`config.mk`:
```
export PLATFORM = ihp-sg13g2
export DESIGN_NAME = mem_weights_bank_flat
export DESIGN_NICKNAME = d
export VERILOG_FILES = /design/src/rtl/mem_weights_pkg.sv /design/src/rtl/mem_weights_bank_if.sv /design/src/rtl/mem_weights_ram.sv /design/src/rtl/mem_weights_bank.sv /design/src/flat_wrapper.sv
export SDC_FILE = /design/constraint.sdc
export NUM_CORES = 1
export LEC_CHECK = 0
export BUFFER_PORTS_ARGS = -buffer_cell sg13g2_buf_2
export CAP_MARGIN = 25
export CORE_MARGIN = 17
export CORE_UTILIZATION = 55
export CTS_CLUSTER_SIZE = 4
export DETAILED_ROUTE_END_ITERATION = 10
export PLACE_DENSITY = 0.85
export SETUP_SLACK_MARGIN = 0.3
export SLEW_MARGIN = 30
export SYNTH_ARGS = -nofsm -noshare
export SYNTH_HDL_FRONTEND = slang
export SYNTH_SLANG_ARGS = --single-unit
export TNS_END_PERCENT = 50
```
`constraint.sdc`:
```
create_clock -name clk -period 4.8 [get_ports clk]
set_clock_uncertainty 0.05 [all_clocks]
set_input_delay 0.24 -clock clk [delete_from_list [all_inputs] [get_ports clk]]
set_output_delay 0.24 -clock clk [all_outputs]
set_load 0.01 [all_outputs]
```
`src/rtl/mem_weights_pkg.sv`:
```
// Shared constants and state encoding for the weights bank slice.
// Exports: default parameter values and the bank controller state type.
package mem_weights_pkg;

    localparam int unsigned DATA_WIDTH_DEF   = 32;
    localparam int unsigned EXTRA_BITS_DEF   = 2;
    localparam int unsigned NUM_UNKNOWNS_DEF = 3;
    localparam int unsigned DEPTH_DEF        = 8;

    typedef enum logic [1:0] {
        StIdle = 2'd0,
        StCopy = 2'd1,
        StRead = 2'd2
    } state_e;

endpackage

```
`src/rtl/mem_weights_bank_if.sv`:
```
// Handshake/bus bundle for mem_weights_bank.
// slave  : the bank itself (write port in, burst port out, control pulses in).
// master : whoever drives weights and reads bursts.
interface mem_weights_bank_if
    import mem_weights_pkg::*;
#(
    parameter int unsigned DATA_WIDTH = DATA_WIDTH_DEF,
    parameter int unsigned EXTRA_BITS = EXTRA_BITS_DEF
) ();
    localparam int unsigned W = DATA_WIDTH + EXTRA_BITS;

    logic         in_valid;
    logic [W-1:0] in_data;
    logic         in_ready;
    logic         init_mode;
    logic         wr_restart;
    logic         commit_best;
    logic         rd_start;
    logic         rd_sel_best;
    logic         out_valid;
    logic [W-1:0] out_data;
    logic         out_last;
    logic         busy;
    logic         init_done;

    modport slave (
        input  in_valid, in_data, init_mode, wr_restart, commit_best, rd_start, rd_sel_best,
        output in_ready, out_valid, out_data, out_last, busy, init_done
    );

    modport master (
        output in_valid, in_data, init_mode, wr_restart, commit_best, rd_start, rd_sel_best,
        input  in_ready, out_valid, out_data, out_last, busy, init_done
    );
endinterface

```
`src/rtl/mem_weights_ram.sv`:
```
// W x DEPTH storage with one synchronous write port and one registered read port.
// Reading and writing the same address in one cycle returns the old word.
// Ports: clk, rst (async, clears the read register only), i_we/i_waddr/i_wdata,
//        i_re/i_raddr, o_rdata (holds while i_re is low).
module mem_weights_ram #(
    parameter int unsigned W      = 34,
    parameter int unsigned DEPTH  = 8,
    parameter int unsigned ADDR_W = $clog2(DEPTH)
) (
    input  logic              clk,
    input  logic              rst,
    input  logic              i_we,
    input  logic [ADDR_W-1:0] i_waddr,
    input  logic [W-1:0]      i_wdata,
    input  logic              i_re,
    input  logic [ADDR_W-1:0] i_raddr,
    output logic [W-1:0]      o_rdata
);
    logic [W-1:0] r_mem [DEPTH];
    logic [W-1:0] r_rdata;

    always_ff @(posedge clk) begin
        if (i_we) r_mem[i_waddr] <= i_wdata;
    end

    always_ff @(posedge clk or posedge rst) begin
        if (rst)       r_rdata <= '0;
        else if (i_re) r_rdata <= r_mem[i_raddr];
    end

    assign o_rdata = r_rdata;
endmodule

```
`src/rtl/mem_weights_bank.sv`:
```
// Current/best weight store. Weights stream into the current bank; commit_best
// copies current to best; rd_start emits a DEPTH-word burst from either bank.
// Ports: clk, rst (async, active-high), io_bus (mem_weights_bank_if.slave).
module mem_weights_bank
    import mem_weights_pkg::*;
#(
    parameter int unsigned DATA_WIDTH   = DATA_WIDTH_DEF,
    parameter int unsigned EXTRA_BITS   = EXTRA_BITS_DEF,
    parameter int unsigned NUM_UNKNOWNS = NUM_UNKNOWNS_DEF,
    parameter int unsigned DEPTH        = DEPTH_DEF
) (
    input logic              clk,
    input logic              rst,
    mem_weights_bank_if.slave io_bus
);
    localparam int unsigned W      = DATA_WIDTH + EXTRA_BITS;
    localparam int unsigned ADDR_W = $clog2(DEPTH);
    localparam logic [ADDR_W-1:0] LAST_ADDR = ADDR_W'(DEPTH - 1);
    localparam logic [ADDR_W-1:0] LAST_LIVE = ADDR_W'(NUM_UNKNOWNS - 1);

    state_e            r_state, w_state_next;
    logic [ADDR_W-1:0] r_rd_ptr, w_rd_ptr_next;
    logic              r_rd_sel, w_rd_sel_next;
    logic [ADDR_W-1:0] r_wr_ptr, w_wr_ptr_next;
    logic              r_init_done;
    logic              r_copy_we;
    logic [ADDR_W-1:0] r_copy_addr;
    logic              r_out_valid, r_out_last, r_out_sel;
    logic [W-1:0]      r_out_hold;
    logic              w_in_ready, w_accept, w_wr_en, w_wr_wrap;
    logic [W-1:0]      w_cur_rdata, w_best_rdata, w_rd_word;

    // Controller: one address per cycle in COPY and READ, DEPTH addresses each.
    always_comb begin
        w_state_next  = r_state;
        w_rd_ptr_next = r_rd_ptr;
        w_rd_sel_next = r_rd_sel;
        unique case (r_state)
            StIdle: begin
                if (io_bus.commit_best) begin
                    w_state_next  = StCopy;
                    w_rd_ptr_next = '0;
                end else if (io_bus.rd_start) begin
                    w_state_next  = StRead;
                    w_rd_ptr_next = '0;
                    w_rd_sel_next = io_bus.rd_sel_best;
                end
            end
            StCopy, StRead: begin
                if (r_rd_ptr == LAST_ADDR) begin
                    w_state_next  = StIdle;
                    w_rd_ptr_next = '0;
                end else begin
                    w_rd_ptr_next = r_rd_ptr + 1'b1;
                end
            end
            default: w_state_next = StIdle;
        endcase
    end

    // Write side. Live-only updates never touch padding entries.
    assign w_in_ready = (r_state != StCopy);
    assign w_accept   = io_bus.in_valid && w_in_ready && !io_bus.wr_restart;
    assign w_wr_en    = w_accept && (io_bus.init_mode || (r_wr_ptr <= LAST_LIVE));
    assign w_wr_wrap  = io_bus.init_mode ? (r_wr_ptr == LAST_ADDR) : (r_wr_ptr >= LAST_LIVE);

    always_comb begin
        w_wr_ptr_next = r_wr_ptr;
        if (io_bus.wr_restart) w_wr_ptr_next = '0;
        else if (w_accept)     w_wr_ptr_next = w_wr_wrap ? '0 : r_wr_ptr + 1'b1;
    end

    always_ff @(posedge clk or posedge rst) begin
        if (rst) begin
            r_state     <= StIdle;
            r_rd_ptr    <= '0;
            r_rd_sel    <= 1'b0;
            r_wr_ptr    <= '0;
            r_init_done <= 1'b0;
            r_copy_we   <= 1'b0;
            r_copy_addr <= '0;
            r_out_valid <= 1'b0;
            r_out_last  <= 1'b0;
            r_out_sel   <= 1'b0;
            r_out_hold  <= '0;
        end else begin
            r_state     <= w_state_next;
            r_rd_ptr    <= w_rd_ptr_next;
            r_rd_sel    <= w_rd_sel_next;
            r_wr_ptr    <= w_wr_ptr_next;
            if (w_wr_en && io_bus.init_mode && (r_wr_ptr == LAST_ADDR)) r_init_done <= 1'b1;
            // Copy writes trail the current-bank read by one cycle.
            r_copy_we   <= (r_state == StCopy);
            r_copy_addr <= r_rd_ptr;
            r_out_valid <= (r_state == StRead);
            r_out_last  <= (r_state == StRead) && (r_rd_ptr == LAST_ADDR);
            // Separate select stage so a chained burst cannot flip the final word.
            if (r_state == StRead) r_out_sel <= r_rd_sel;
            if (r_out_valid)       r_out_hold <= w_rd_word;
        end
    end

    mem_weights_ram #(.W(W), .DEPTH(DEPTH), .ADDR_W(ADDR_W)) u_cur (
        .clk     (clk),
        .rst     (rst),
        .i_we    (w_wr_en),
        .i_waddr (r_wr_ptr),
        .i_wdata (io_bus.in_data),
        .i_re    ((r_state == StCopy) || ((r_state == StRead) && !r_rd_sel)),
        .i_raddr (r_rd_ptr),
        .o_rdata (w_cur_rdata)
    );

    mem_weights_ram #(.W(W), .DEPTH(DEPTH), .ADDR_W(ADDR_W)) u_best (
        .clk     (clk),
        .rst     (rst),
        .i_we    (r_copy_we),
        .i_waddr (r_copy_addr),
        .i_wdata (w_cur_rdata),
        .i_re    ((r_state == StRead) && r_rd_sel),
        .i_raddr (r_rd_ptr),
        .o_rdata (w_best_rdata)
    );

    // The current-bank read register moves during COPY, so out_data is held separately.
    assign w_rd_word = r_out_sel ? w_best_rdata : w_cur_rdata;

    assign io_bus.in_ready  = w_in_ready;
    assign io_bus.out_valid = r_out_valid;
    assign io_bus.out_data  = r_out_valid ? w_rd_word : r_out_hold;
    assign io_bus.out_last  = r_out_last;
    assign io_bus.busy      = (r_state != StIdle);
    assign io_bus.init_done = r_init_done;
endmodule

```
`src/flat_wrapper.sv`:
```
// flat-port wrapper written by rule: the top's interface ports become plain ports
module mem_weights_bank_flat import mem_weights_pkg::*;
#(
    parameter int unsigned DATA_WIDTH   = DATA_WIDTH_DEF,
    parameter int unsigned EXTRA_BITS   = EXTRA_BITS_DEF,
    parameter int unsigned NUM_UNKNOWNS = NUM_UNKNOWNS_DEF,
    parameter int unsigned DEPTH        = DEPTH_DEF
)
  (clk, rst, io_bus_in_valid, io_bus_in_data, io_bus_init_mode, io_bus_wr_restart, io_bus_commit_best, io_bus_rd_start, io_bus_rd_sel_best, io_bus_in_ready, io_bus_out_valid, io_bus_out_data, io_bus_out_last, io_bus_busy, io_bus_init_done);
  mem_weights_bank_if #(.DATA_WIDTH(DATA_WIDTH), .EXTRA_BITS(EXTRA_BITS)) io_bus_i ();
  input logic clk;
  input logic rst;
  input wire logic [$bits(io_bus_i.in_valid)-1:0] io_bus_in_valid;
  input wire logic [$bits(io_bus_i.in_data)-1:0] io_bus_in_data;
  input wire logic [$bits(io_bus_i.init_mode)-1:0] io_bus_init_mode;
  input wire logic [$bits(io_bus_i.wr_restart)-1:0] io_bus_wr_restart;
  input wire logic [$bits(io_bus_i.commit_best)-1:0] io_bus_commit_best;
  input wire logic [$bits(io_bus_i.rd_start)-1:0] io_bus_rd_start;
  input wire logic [$bits(io_bus_i.rd_sel_best)-1:0] io_bus_rd_sel_best;
  output wire logic [$bits(io_bus_i.in_ready)-1:0] io_bus_in_ready;
  output wire logic [$bits(io_bus_i.out_valid)-1:0] io_bus_out_valid;
  output wire logic [$bits(io_bus_i.out_data)-1:0] io_bus_out_data;
  output wire logic [$bits(io_bus_i.out_last)-1:0] io_bus_out_last;
  output wire logic [$bits(io_bus_i.busy)-1:0] io_bus_busy;
  output wire logic [$bits(io_bus_i.init_done)-1:0] io_bus_init_done;
  assign io_bus_i.in_valid = io_bus_in_valid;
  assign io_bus_i.in_data = io_bus_in_data;
  assign io_bus_i.init_mode = io_bus_init_mode;
  assign io_bus_i.wr_restart = io_bus_wr_restart;
  assign io_bus_i.commit_best = io_bus_commit_best;
  assign io_bus_i.rd_start = io_bus_rd_start;
  assign io_bus_i.rd_sel_best = io_bus_rd_sel_best;
  assign io_bus_in_ready = io_bus_i.in_ready;
  assign io_bus_out_valid = io_bus_i.out_valid;
  assign io_bus_out_data = io_bus_i.out_data;
  assign io_bus_out_last = io_bus_i.out_last;
  assign io_bus_busy = io_bus_i.busy;
  assign io_bus_init_done = io_bus_i.init_done;
  mem_weights_bank #(.DATA_WIDTH(DATA_WIDTH), .EXTRA_BITS(EXTRA_BITS), .NUM_UNKNOWNS(NUM_UNKNOWNS), .DEPTH(DEPTH)) u_core (.clk(clk), .rst(rst), .io_bus(io_bus_i));
endmodule
```
==> results of run 1 <==
critical path, cell delays in order (launching register included):
cell and delay [ns]:
dfrbpq_1 0.26, buf_1 0.21, buf_1 0.22, buf_1 0.22
buf_1 0.24, buf_1 0.23, buf_1 0.25, mux2_1 0.23
mux4_1 0.21, mux2_1 0.11
synth_stat cells (all sizes together):
cell type | n | share of area [%]
nand4 | 4 | 0.078
nand3 | 6 | 0.098
mux4 | 68 | 4.7
buf | 232 | 4.7
nand2 | 47 | 0.61
a21oi | 77 | 1.3
and2 | 35 | 0.57
nor4 | 2 | 0.078
nor2 | 46 | 0.60
or2 | 2 | 0.033
inv | 11 | 0.12
dfrbpq | 663 | 58
a221oi | 1 | 0.026
mux2 | 715 | 23
nor2b | 3 | 0.056
nor3 | 4 | 0.078
o21ai | 175 | 2.9
nand2b | 143 | 2.3
tiehi | 1 | 0.013
or3 | 2 | 0.046
stage by stage:
step | instances | setup WS (ns) | area, µm² | hold WS, ns
after detailed placement | 2884 | 2.55 | 59500 | 0.225
after global routing | 3128 | 2.30 | 69900 | 0.000996
after floorplan | 2780 | 2.26 | 59500 | 0.142
after CTS | 3120 | 2.47 | 69700 | 0.000205
final | 3128 | 2.43 | 69900 | 0.0527
after global placement | 2884 | 2.67 | 59500 | 0.220
routing by layer:
layer | vias up | routed length (µm)
Metal4 | 0 | 2260
Metal3 | 355 | 46200
Metal1 | 9781 | -
Metal5 | - | 0
Metal2 | 9336 | 57000
how the worst max path moves through the flow:
stage                  startpoint                       to
4_1_cts        u_core.r_rd_ptr[0]  u_core.u_cur.o_rdata[6]
2_1_floorplan                 rst  u_core.io_bus.init_done
3_5_place_dp   u_core.r_rd_ptr[0]  u_core.u_cur.o_rdata[6]
3_3_place_gp   u_core.r_rd_ptr[0]  u_core.u_cur.o_rdata[3]
5_1_grt        u_core.r_rd_ptr[0]  u_core.u_cur.o_rdata[6]
6_report       u_core.r_rd_ptr[0]  u_core.u_cur.o_rdata[6]
logic make-up (layout without fill, tap and decap cells):
kind of cell	count (synthesis)	count (layout)	share of synthesized area, %
AOI/OAI and AO/OA	253	253	4.14
buffers and inverters	243	591	4.79
DFF	663	663	58.5
muxes	783	783	28.0
other	1	544	0.0131
and+or+nand+nor	294	294	4.59
timing repair:
| item | 4_1_cts | 5_1_grt |
|---|---|---|
| hold buffers | 14 | 8 |
| setup buffers | 0 | 0 |
| endpoints found under the setup margin | 0 | 0 |
| gates resized for setup | 0 | 0 |
| endpoints found under the hold margin | 23 | 30 |
registers in the layout, summed over array words and instances (netlist names):
register and cells:
u_core.io_bus.init_done 1, u_core.io_bus.out_last 1, u_core.io_bus.out_valid 1, u_core.r_copy_addr 3, u_core.r_copy_we 1, u_core.r_out_hold 34, u_core.r_out_sel 1, u_core.r_rd_ptr 3
u_core.r_rd_sel 1, u_core.r_state 2, u_core.r_wr_ptr 3, u_core.u_best.o_rdata 34, u_core.u_best.r_mem 272, u_core.u_cur.o_rdata 34, u_core.u_cur.r_mem 272
cell usage in the layout (no fill, tap or decap):
cell type and n:
nor2b_2 1, inv_4 1, o21ai_1 175, dlygate4sd3_1 22
or2_1 2, tiehi 544, mux2_1 715, nand3_1 6
buf_16 221, a221oi_1 1, nor2_1 46, or3_1 2
nand2b_1 143, buf_1 256, nor3_1 3, buf_2 80
mux4_1 68, a21oi_1 77, dfrbpq_1 663, nor2b_1 2
and2_1 35, inv_1 11, nor3_2 1, nand4_1 4
nand2_1 47, nor4_2 2
power by group:
part           internal (µW)  switching, µW
Combinational           2680           2290
Sequential              9890            678
Clock                   6670           2340
cell type report:
class                      count  area (µm²)  share of cell area, %
tie                          544        3950                   5.65
clock inverter                 1        5.44                0.00779
multi-input combinational   1330       20400                   29.2
inverter                      11        65.3                 0.0935
timing repair buffer         358        2940                   4.21
clock buffer                 221       10000                   14.3
sequential                   663       32500                   46.5
==> results.md, run 1 <==
### Cells and area
• fraction of final layout cells sized beyond drive strength 1: 9.78%
• synthesis-to-finish area growth: 25.8%
• Filler cells: 3678
• final design utilization: 70.2%
• final net count: 3165
• antenna cell count: 0

### Route
• post-DR vias/cell: 6.23
• average wire per standard cell: 33.7 µm
• vias post-DR: 19472
• number of design-rule violations left by the first detailed-router iteration: 1072
• drc violations: 0
• number of iterations in the first detailed-routing pass: 5
• remaining antenna violation count after routing: 0
• drt total wl: 105 mm

### Critical path
• cells on worst reg2reg path: 9
• reg-to-reg critical path startpoint: u_core.r_rd_ptr[0]
• startpoint type of the worst setup path: flop
• setup slack on the worst flop-to-flop path: 2.43 ns
• capturing point of the worst reg2reg path: u_core.u_cur.o_rdata[6]
• crit path DAT: 2.60 ns
• largest driver fanout on the critical path: 8
• data required time of the critical path: 5.03 ns
• Critical Setup Path Class: flop to flop
• Worst setup EP type: flop

### Synth
• Yosys warning count: 1
• register bit total from synthesis: 663
• average instance area after synthesis: 24.8 µm²
• share of the yosys chip area belonging to registers: 58.5%
• total standard cell area after synthesis: 55600 µm²
• distinct cell type count of the synthesized netlist: 27
• Post-Syn Instances: 2237

### STA
• Max transition margin: 74.2%
• transition time at the pin with the least slew margin: 0.647 ns
• number of max-fanout violations in the final report: 1
• count of final setup violators: 0
• Final min period: 2.37 ns
• endpoints failing hold: 0
• post-route clock period utilization: 49.3%
• setup TNS after final layout: 0 ns
• Slew Viols, Final: 0
• Max Clock Freq: 0.422 GHz
• setup repair after global routing missed its margin: no

### Global route
• antenna violations before repair: 0
• busiest layer in global routing: Metal2
• Metal4 Usage GRT: 0.0854%
• Metal3 capacity usage during global routing: 17.7%
• aggregate global-route resource usage: 11.1%
• Metal2 usage: 27.6%
• vias in the first global route: 20715
• GR Overflow Total: 0
• maximum number of pins on one net before global-route repair: 17
• first-pass GRT wire length: 160 mm

### Floorplanning
• Die Height: 352 µm
• tap cell count: 0
• area of the core: 99500 µm²
• Initial Utilization: 55.8%
• die outline width: 352 µm
• number of rows created at floorplan: 83
• number of top-level pins: 81
• area of the die: 124000 µm²

### Clocking
• buffer levels on the longest clock path: 4
• sinks on the clock net: 663
• cell chosen for the clock root: buf_16
• deepest level of the CTS H-tree: 5
• clock buffer count from CTS: 215
• CTS tree: done
• Clock Latency Late Sink: 0.41 ns
• Clock transition at path regs: 0.02 ns

### Power
• power density over cell area: 351 nW/µm²
• Worst IR Drop VDD: 5810 µV
• Final Power: 24500 µW
• reported leakage power: 2.55 µW

### Hold path
• path type of the worst min-delay path: primary input to flop
• beginning of the worst hold path: io_bus_in_data[7]
• number of stages on the worst hold path: 2
• Worst Hold Path EP: u_core.u_cur.r_mem[7][7]

### Place
• DPL Wire Length: 70.9 mm
• global placement routability congestion: 0.488
• IO Port Bufs: 80

### Status
• outcome: finished with violations
• violated checks: fanout limit

### Run
• max-cap violation count: 0

Note: power is estimated with default switching activity, not from simulation.
==> inputs of run 2 (changes only) <==
Settings changed: ABC_AREA set to 1.
Clock period 4.8 ns to 2.4 ns, I/O delays scaled along.
==> results.md, run 2 <==
### STA
• Slew Viols, Final: 0
• number of max-fanout violations in the final report: 1
• Max Clock Freq: 0.512 GHz
• setup repair after global routing missed its margin: no
• count of final setup violators: 0
• post-route clock period utilization: 81.3%
• endpoints failing hold: 0
• setup TNS after final layout: 0 ns
• transition time at the pin with the least slew margin: 0.607 ns
• Final min period: 1.95 ns
• Max transition margin: 75.8%

### Critical path
• Critical Setup Path Class: flop to output port
• Worst setup EP type: output port
• worst setup path endpoint: io_bus_out_data[33]
• startpoint of the most critical setup path: u_core.io_bus.out_valid
• reg-to-reg critical path startpoint: u_core.r_state[1]
• largest driver fanout on the critical path: 8
• capturing point of the worst reg2reg path: u_core.u_cur.r_mem[2][28]
• cells on worst reg2reg path: 8
• data required time of the critical path: 2.23 ns
• crit path DAT: 1.78 ns
• startpoint type of the worst setup path: flop
• setup slack on the worst flop-to-flop path: 0.50 ns

### Cells and area
• synthesis-to-finish area growth: 26.8%
• largest registers ranked by flip-flop count: u_core.u_best.r_mem: 272 flops, u_core.u_cur.r_mem: 272 flops
• antenna cell count: 0
• highest-count cells in the layout ignoring fill and taps: 789 x nand2_1, 663 x dfrbpq_1, 544 x tiehi, 467 x o21ai_1, 394 x nand3_1
• most common library cell in the layout ignoring fill and taps: nand2_1
• fraction of final layout cells sized beyond drive strength 1: 10.2%
• final design utilization: 70.5%
• final net count: 4458
• final design area excluding fillers: 71600 µm²
• Filler cells: 4031

### Floorplanning
• Initial Utilization: 55.6%
• number of rows created at floorplan: 84
• die outline width: 354 µm
• Die Height: 354 µm
• area of the core: 102000 µm²
• number of top-level pins: 81
• tap cell count: 0
• area of the die: 126000 µm²

### Place
• IO Port Bufs: 80
• global placement routability congestion: 0.492
• DPL Wire Length: 87.1 mm
• dpl cell area: 60800 µm²

### Power
• power density over cell area: 687 nW/µm²
• Final Power: 49200 µW
• Worst IR Drop VDD: 15200 µV
• reported leakage power: 2.53 µW

### Synth
• Post-Syn Instances: 3416
• share of the yosys chip area belonging to registers: 57.6%
• cell type with the highest aggregate area in the netlist: dfrbpq_1
• Synth area leaders: dfrbpq_1 58%, nand2_1 10%, o21ai_1 7.5%
• distinct cell type count of the synthesized netlist: 26
• mux cell area share after synthesis: 0%
• register bit total from synthesis: 663
• simple-gate share of the synthesized area: 24.0%
• most common cell in the synthesized netlist: nand2_1
• Synth Flop Type: dfrbpq_1
• xor/xnor share of the synthesized area: 0.0257%
• area share of the largest cell type after synthesis: 57.6%
• Yosys warning count: 1
• average instance area after synthesis: 16.5 µm²
• Synth top cells by count: 789 x nand2_1, 663 x dfrbpq_1, 467 x o21ai_1
• combinational family with the most area after synthesis: simple AND/OR/NAND/NOR gates
• total standard cell area after synthesis: 56400 µm²
• compound-gate portion of the synthesized area: 11.6%

### Route
• post-DR vias/cell: 6.23
• number of design-rule violations left by the first detailed-router iteration: 2267
• remaining antenna violation count after routing: 0
• drt total wl: 128 mm
• number of iterations in the first detailed-routing pass: 5
• average wire per standard cell: 28.9 µm
• vias post-DR: 27551
• drc violations: 0

### Hold path
• path type of the worst min-delay path: primary input to async pin

### Global route
• aggregate global-route resource usage: 13.0%
• maximum number of pins on one net before global-route repair: 17
• vias in the first global route: 26724
• first-pass GRT wire length: 194 mm
• antenna violations before repair: 0
• GR Overflow Total: 0

### Clocking
• Clock transition at path regs: 0.02 ns
• cell chosen for the clock root: buf_16
• clock buffer count from CTS: 215
• CTS tree: done
• buffer levels on the longest clock path: 4
• deepest level of the CTS H-tree: 5
• sinks on the clock net: 663
• Clock Latency Late Sink: 0.40 ns

### Status
• violated checks: fanout limit
• outcome: finished with violations

### Run
• max-cap violation count: 0

## run 2: where the power goes
| group | switching, µW | internal, µW |
|---|---|---|
| clock | 4740 | 13300 |
| sequential | 1660 | 20000 |
| combinational | 6050 | 3340 |
| total | 12400 | 36700 |
## run 2: worst max-delay path, cell delays in order, from the launching register on
cell and delay, ns:
dfrbpq_1 0.21, inv_1 0.22, buf_1 0.21, buf_1 0.18, buf_1 0.18, a21oi_1 0.06
a22oi_1 0.16, buf_2 0.14
## run 2: what timing repair did
action | in CTS | in global routing
setup buffers | 0 | 0
hold buffers | 43 | 0
gates resized for setup | 0 | 0
endpoints found under the hold margin | 250 | 0
## run 2: per-stage QoR
stage | std cells | setup slack (ns) | hold WS [ns]
after floorplan | 3959 | 0.979 | 0.142
after global placement | 4156 | 0.681 | 0.206
after detailed placement | 4156 | 0.586 | 0.213
after CTS | 4421 | 0.464 | 0.152
after global routing | 4421 | 0.328 | 0.140
final | 4421 | 0.448 | 0.196
## run 2: cell type report
| cell class | count | area, µm² | area share [%] |
|---|---|---|---|
| Sequential cell | 663 | 32500 | 45.4 |
| Inverter | 137 | 753 | 1.05 |
| Multi-Input combinational cell | 2351 | 20100 | 28.1 |
| Clock buffer | 221 | 10000 | 14.0 |
| Timing Repair Buffer | 504 | 4250 | 5.94 |
| Clock inverter | 1 | 5.44 | 0.00760 |
| Tie cell | 544 | 3950 | 5.52 |
## run 2: kinds of logic after synthesis
family                 count (synthesis)
flip-flops                           663
AO/OA/AOI/OAI                        711
AND/OR/NAND/NOR                     1639
XOR/XNOR                               1
other                                  1
buffers and inverters                401
## run 2: worst min path at each step
| stage | start | to | slack [ns] | depth (start not counted) |
|---|---|---|---|---|
| floorplan | u_core.r_rd_ptr[0] | u_core.r_copy_addr[0] | 0.14 | 0 |
| global placement | u_core.r_rd_ptr[1] | u_core.r_copy_addr[1] | 0.21 | 0 |
| detailed placement | u_core.r_rd_ptr[1] | u_core.r_copy_addr[1] | 0.21 | 0 |
| CTS | rst | u_core.u_best.o_rdata[17] | 0.15 | 3 |
| global route | rst | u_core.u_best.o_rdata[32] | 0.14 | 3 |
| finish | rst | u_core.r_copy_addr[2] | 0.20 | 3 |
## run 2: routing by layer
| layer | routed length [µm] | part of all wire (%) | GRT usage (%) |
|---|---|---|---|
| Metal3 | 55400 | 43 | 20.3 |
| Metal5 | 342 | 0.27 | 0.0432 |
| Metal2 | 62500 | 49 | 32.3 |
| Metal4 | 9270 | 7.3 | 0.818 |
==> inputs of run 3 (changes only) <==
Settings changed: PLACE_DENSITY 0.85 to 0.88.
Clock period 2.4 ns to 1.6 ns, I/O delays scaled along.
==> results.md, run 3 (same netlist as run 2, synthesis figures left out) <==
### Cells and area
• highest-count cells in the layout ignoring fill and taps: 702 x nand2_1, 655 x dfrbpq_1, 544 x tiehi, 467 x o21ai_1, 394 x nand3_1
• final design area excluding fillers: 79500 µm²
• final net count: 4714
• largest registers ranked by flip-flop count: u_core.u_best.r_mem: 272 flops, u_core.u_cur.r_mem: 272 flops
• Finished Layout Cells: 4678
• most common library cell in the layout ignoring fill and taps: nand2_1
• synthesis-to-finish area growth: 40.9%
• fraction of final layout cells sized beyond drive strength 1: 19.2%

### Critical path
• data required time of the critical path: 1.81 ns
• capturing point of the worst reg2reg path: u_core.u_cur.r_mem[4][15]
• max incr delay on CP: 0.21 ns
• cells traversed along the worst timing path: inv_4 -> nand2_2 -> buf_1 -> nand4_1 -> nor2_2 -> buf_1 -> nand2_2 -> buf_8 -> buf_1 -> buf_8 -> buf_8 -> o21ai_1
• crit path DAT: 1.85 ns
• largest driver fanout on the critical path: 8
• startpoint type of the worst setup path: flop
• Worst Path Buf+Inv: 7
• reg-to-reg critical path startpoint: u_core.r_state[1]
• cells on worst reg2reg path: 12
• cell family with most CP delay: buffers and inverters
• Worst setup EP type: flop
• setup slack on the worst flop-to-flop path: -0.04 ns
• Slowest-stage cell, CP: dfrbpq_2
• Critical Setup Path Class: flop to flop

### Global route
• maximum number of pins on one net before global-route repair: 17
• GR Overflow Total: 0
• vias in the first global route: 30076
• first-pass GRT wire length: 240 mm
• aggregate global-route resource usage: 16.6%
• antenna violations before repair: 1

### STA
• worst setup margin: -0.0449 ns
• setup repair after global routing missed its margin: yes
• number of max-fanout violations in the final report: 1
• endpoints failing hold: 0
• transition time at the pin with the least slew margin: 0.441 ns
• Max Clock Freq: 0.608 GHz
• post-route clock period utilization: 103%
• Final min period: 1.64 ns
• count of final setup violators: 11
• Slew Viols, Final: 0
• Max transition margin: 82.4%

### Status
• violated checks: fanout limit, setup timing
• outcome: finished with violations

### Floorplanning
• number of top-level pins: 81
• die outline width: 354 µm
• Initial Utilization: 55.6%
• area of the core: 102000 µm²
• number of rows created at floorplan: 84
• area of the die: 126000 µm²
• tap cell count: 0
• Die Height: 354 µm

### Place
• dpl cell area: 61900 µm²
• IO Port Bufs: 80
• post-placement cell count: 4236
• DPL Wire Length: 90.2 mm
• global placement routability congestion: 0.498
• setup slack after placement: -0.0255 ns

### Route
• average wire per standard cell: 42.9 µm
• post-DR vias/cell: 7.49
• number of design-rule violations left by the first detailed-router iteration: 4882
• vias post-DR: 35054
• drc violations: 0
• drt total wl: 200 mm
• number of iterations in the first detailed-routing pass: 5
• remaining antenna violation count after routing: 0

### Clocking
• cell chosen for the clock root: buf_16
• buffer levels on the longest clock path: 4
• CTS tree: done
• sinks on the clock net: 663
• deepest level of the CTS H-tree: 5
• Clock Latency Late Sink: 0.42 ns
• Clock transition at path regs: 0.02 ns
• clock buffer count from CTS: 215

### Power
• Worst IR Drop VDD: 30400 µV
• reported leakage power: 2.34 µW
• power density over cell area: 1030 nW/µm²

### Hold path
• path type of the worst min-delay path: primary input to async pin

### Run
• max-cap violation count: 0

==> run 3: worst max path at each step <==
stage               slack [ns]                          to               start  cells after the start
floorplan                 0.38   u_core.u_cur.r_mem[2][24]   u_core.r_state[0]                     10
global placement          0.01    u_core.u_cur.o_rdata[11]  u_core.r_rd_ptr[1]                      9
detailed placement       -0.03    u_core.u_cur.o_rdata[11]  u_core.r_rd_ptr[1]                      9
CTS                       0.21  u_core.u_best.r_mem[4][24]    u_core.r_copy_we                      5
global route             -0.07    u_core.u_cur.r_mem[3][5]   u_core.r_state[1]                     11
finish                   -0.04   u_core.u_cur.r_mem[4][15]   u_core.r_state[1]                     12
==> run 3: cell type report <==
| class | instances | area, µm² |
|---|---|---|
| Antenna cell | 1 | 5.44 |
| Timing Repair Buffer | 760 | 11600 |
| Sequential cell | 663 | 32500 |
| Inverter | 137 | 804 |
| Clock inverter | 1 | 5.44 |
| Multi-Input combinational cell | 2351 | 20600 |
| Fill cell | 2991 | 22000 |
| Clock buffer | 221 | 10000 |
| Tie cell | 544 | 3950 |
==> run 3: repair_timing <==
item | 4_1_cts | 5_1_grt
setup endpoints to repair | 422 | 566
setup buffers | 64 | 114
hold buffers | 41 | 0
pin swaps | 51 | 115
hold endpoints to repair | 275 | 0
gates cloned | 0 | 0
resized for setup | 255 | 470
==> run 3: through the flow <==
stage               util [%]  hold WS, ns  setup TNS, ns  total power (µW)
floorplan                  -        0.129              0             40800
global placement        61.0        0.224              0             45400
detailed placement      61.0        0.228        -0.0690             46200
CTS                     73.2       0.0196              0             76100
global route            78.3       0.0394         -0.545             83300
finish                  78.3       0.0851         -0.161             81700
==> run 3: worst min-delay path: stages <==
cell and delay (ns):
buf_2 0.07, inv_4 0.10, buf_1 0.15
==> run 3: routing by layer <==
metal   vias up  routed length, µm  GRT usage, %
Metal1    13794                  -             -
Metal5        -               2680         0.259
Metal4      284              43600          3.72
Metal3     4655              69400          22.5
Metal2    16321              84800          42.3
==> run 3: report_power, final <==
| part | total (µW) | switching (µW) | internal, µW |
|---|---|---|---|
| sequential | 33300 | 3210 | 30100 |
| combinational | 20400 | 12500 | 7830 |
| clock | 28100 | 8040 | 20000 |
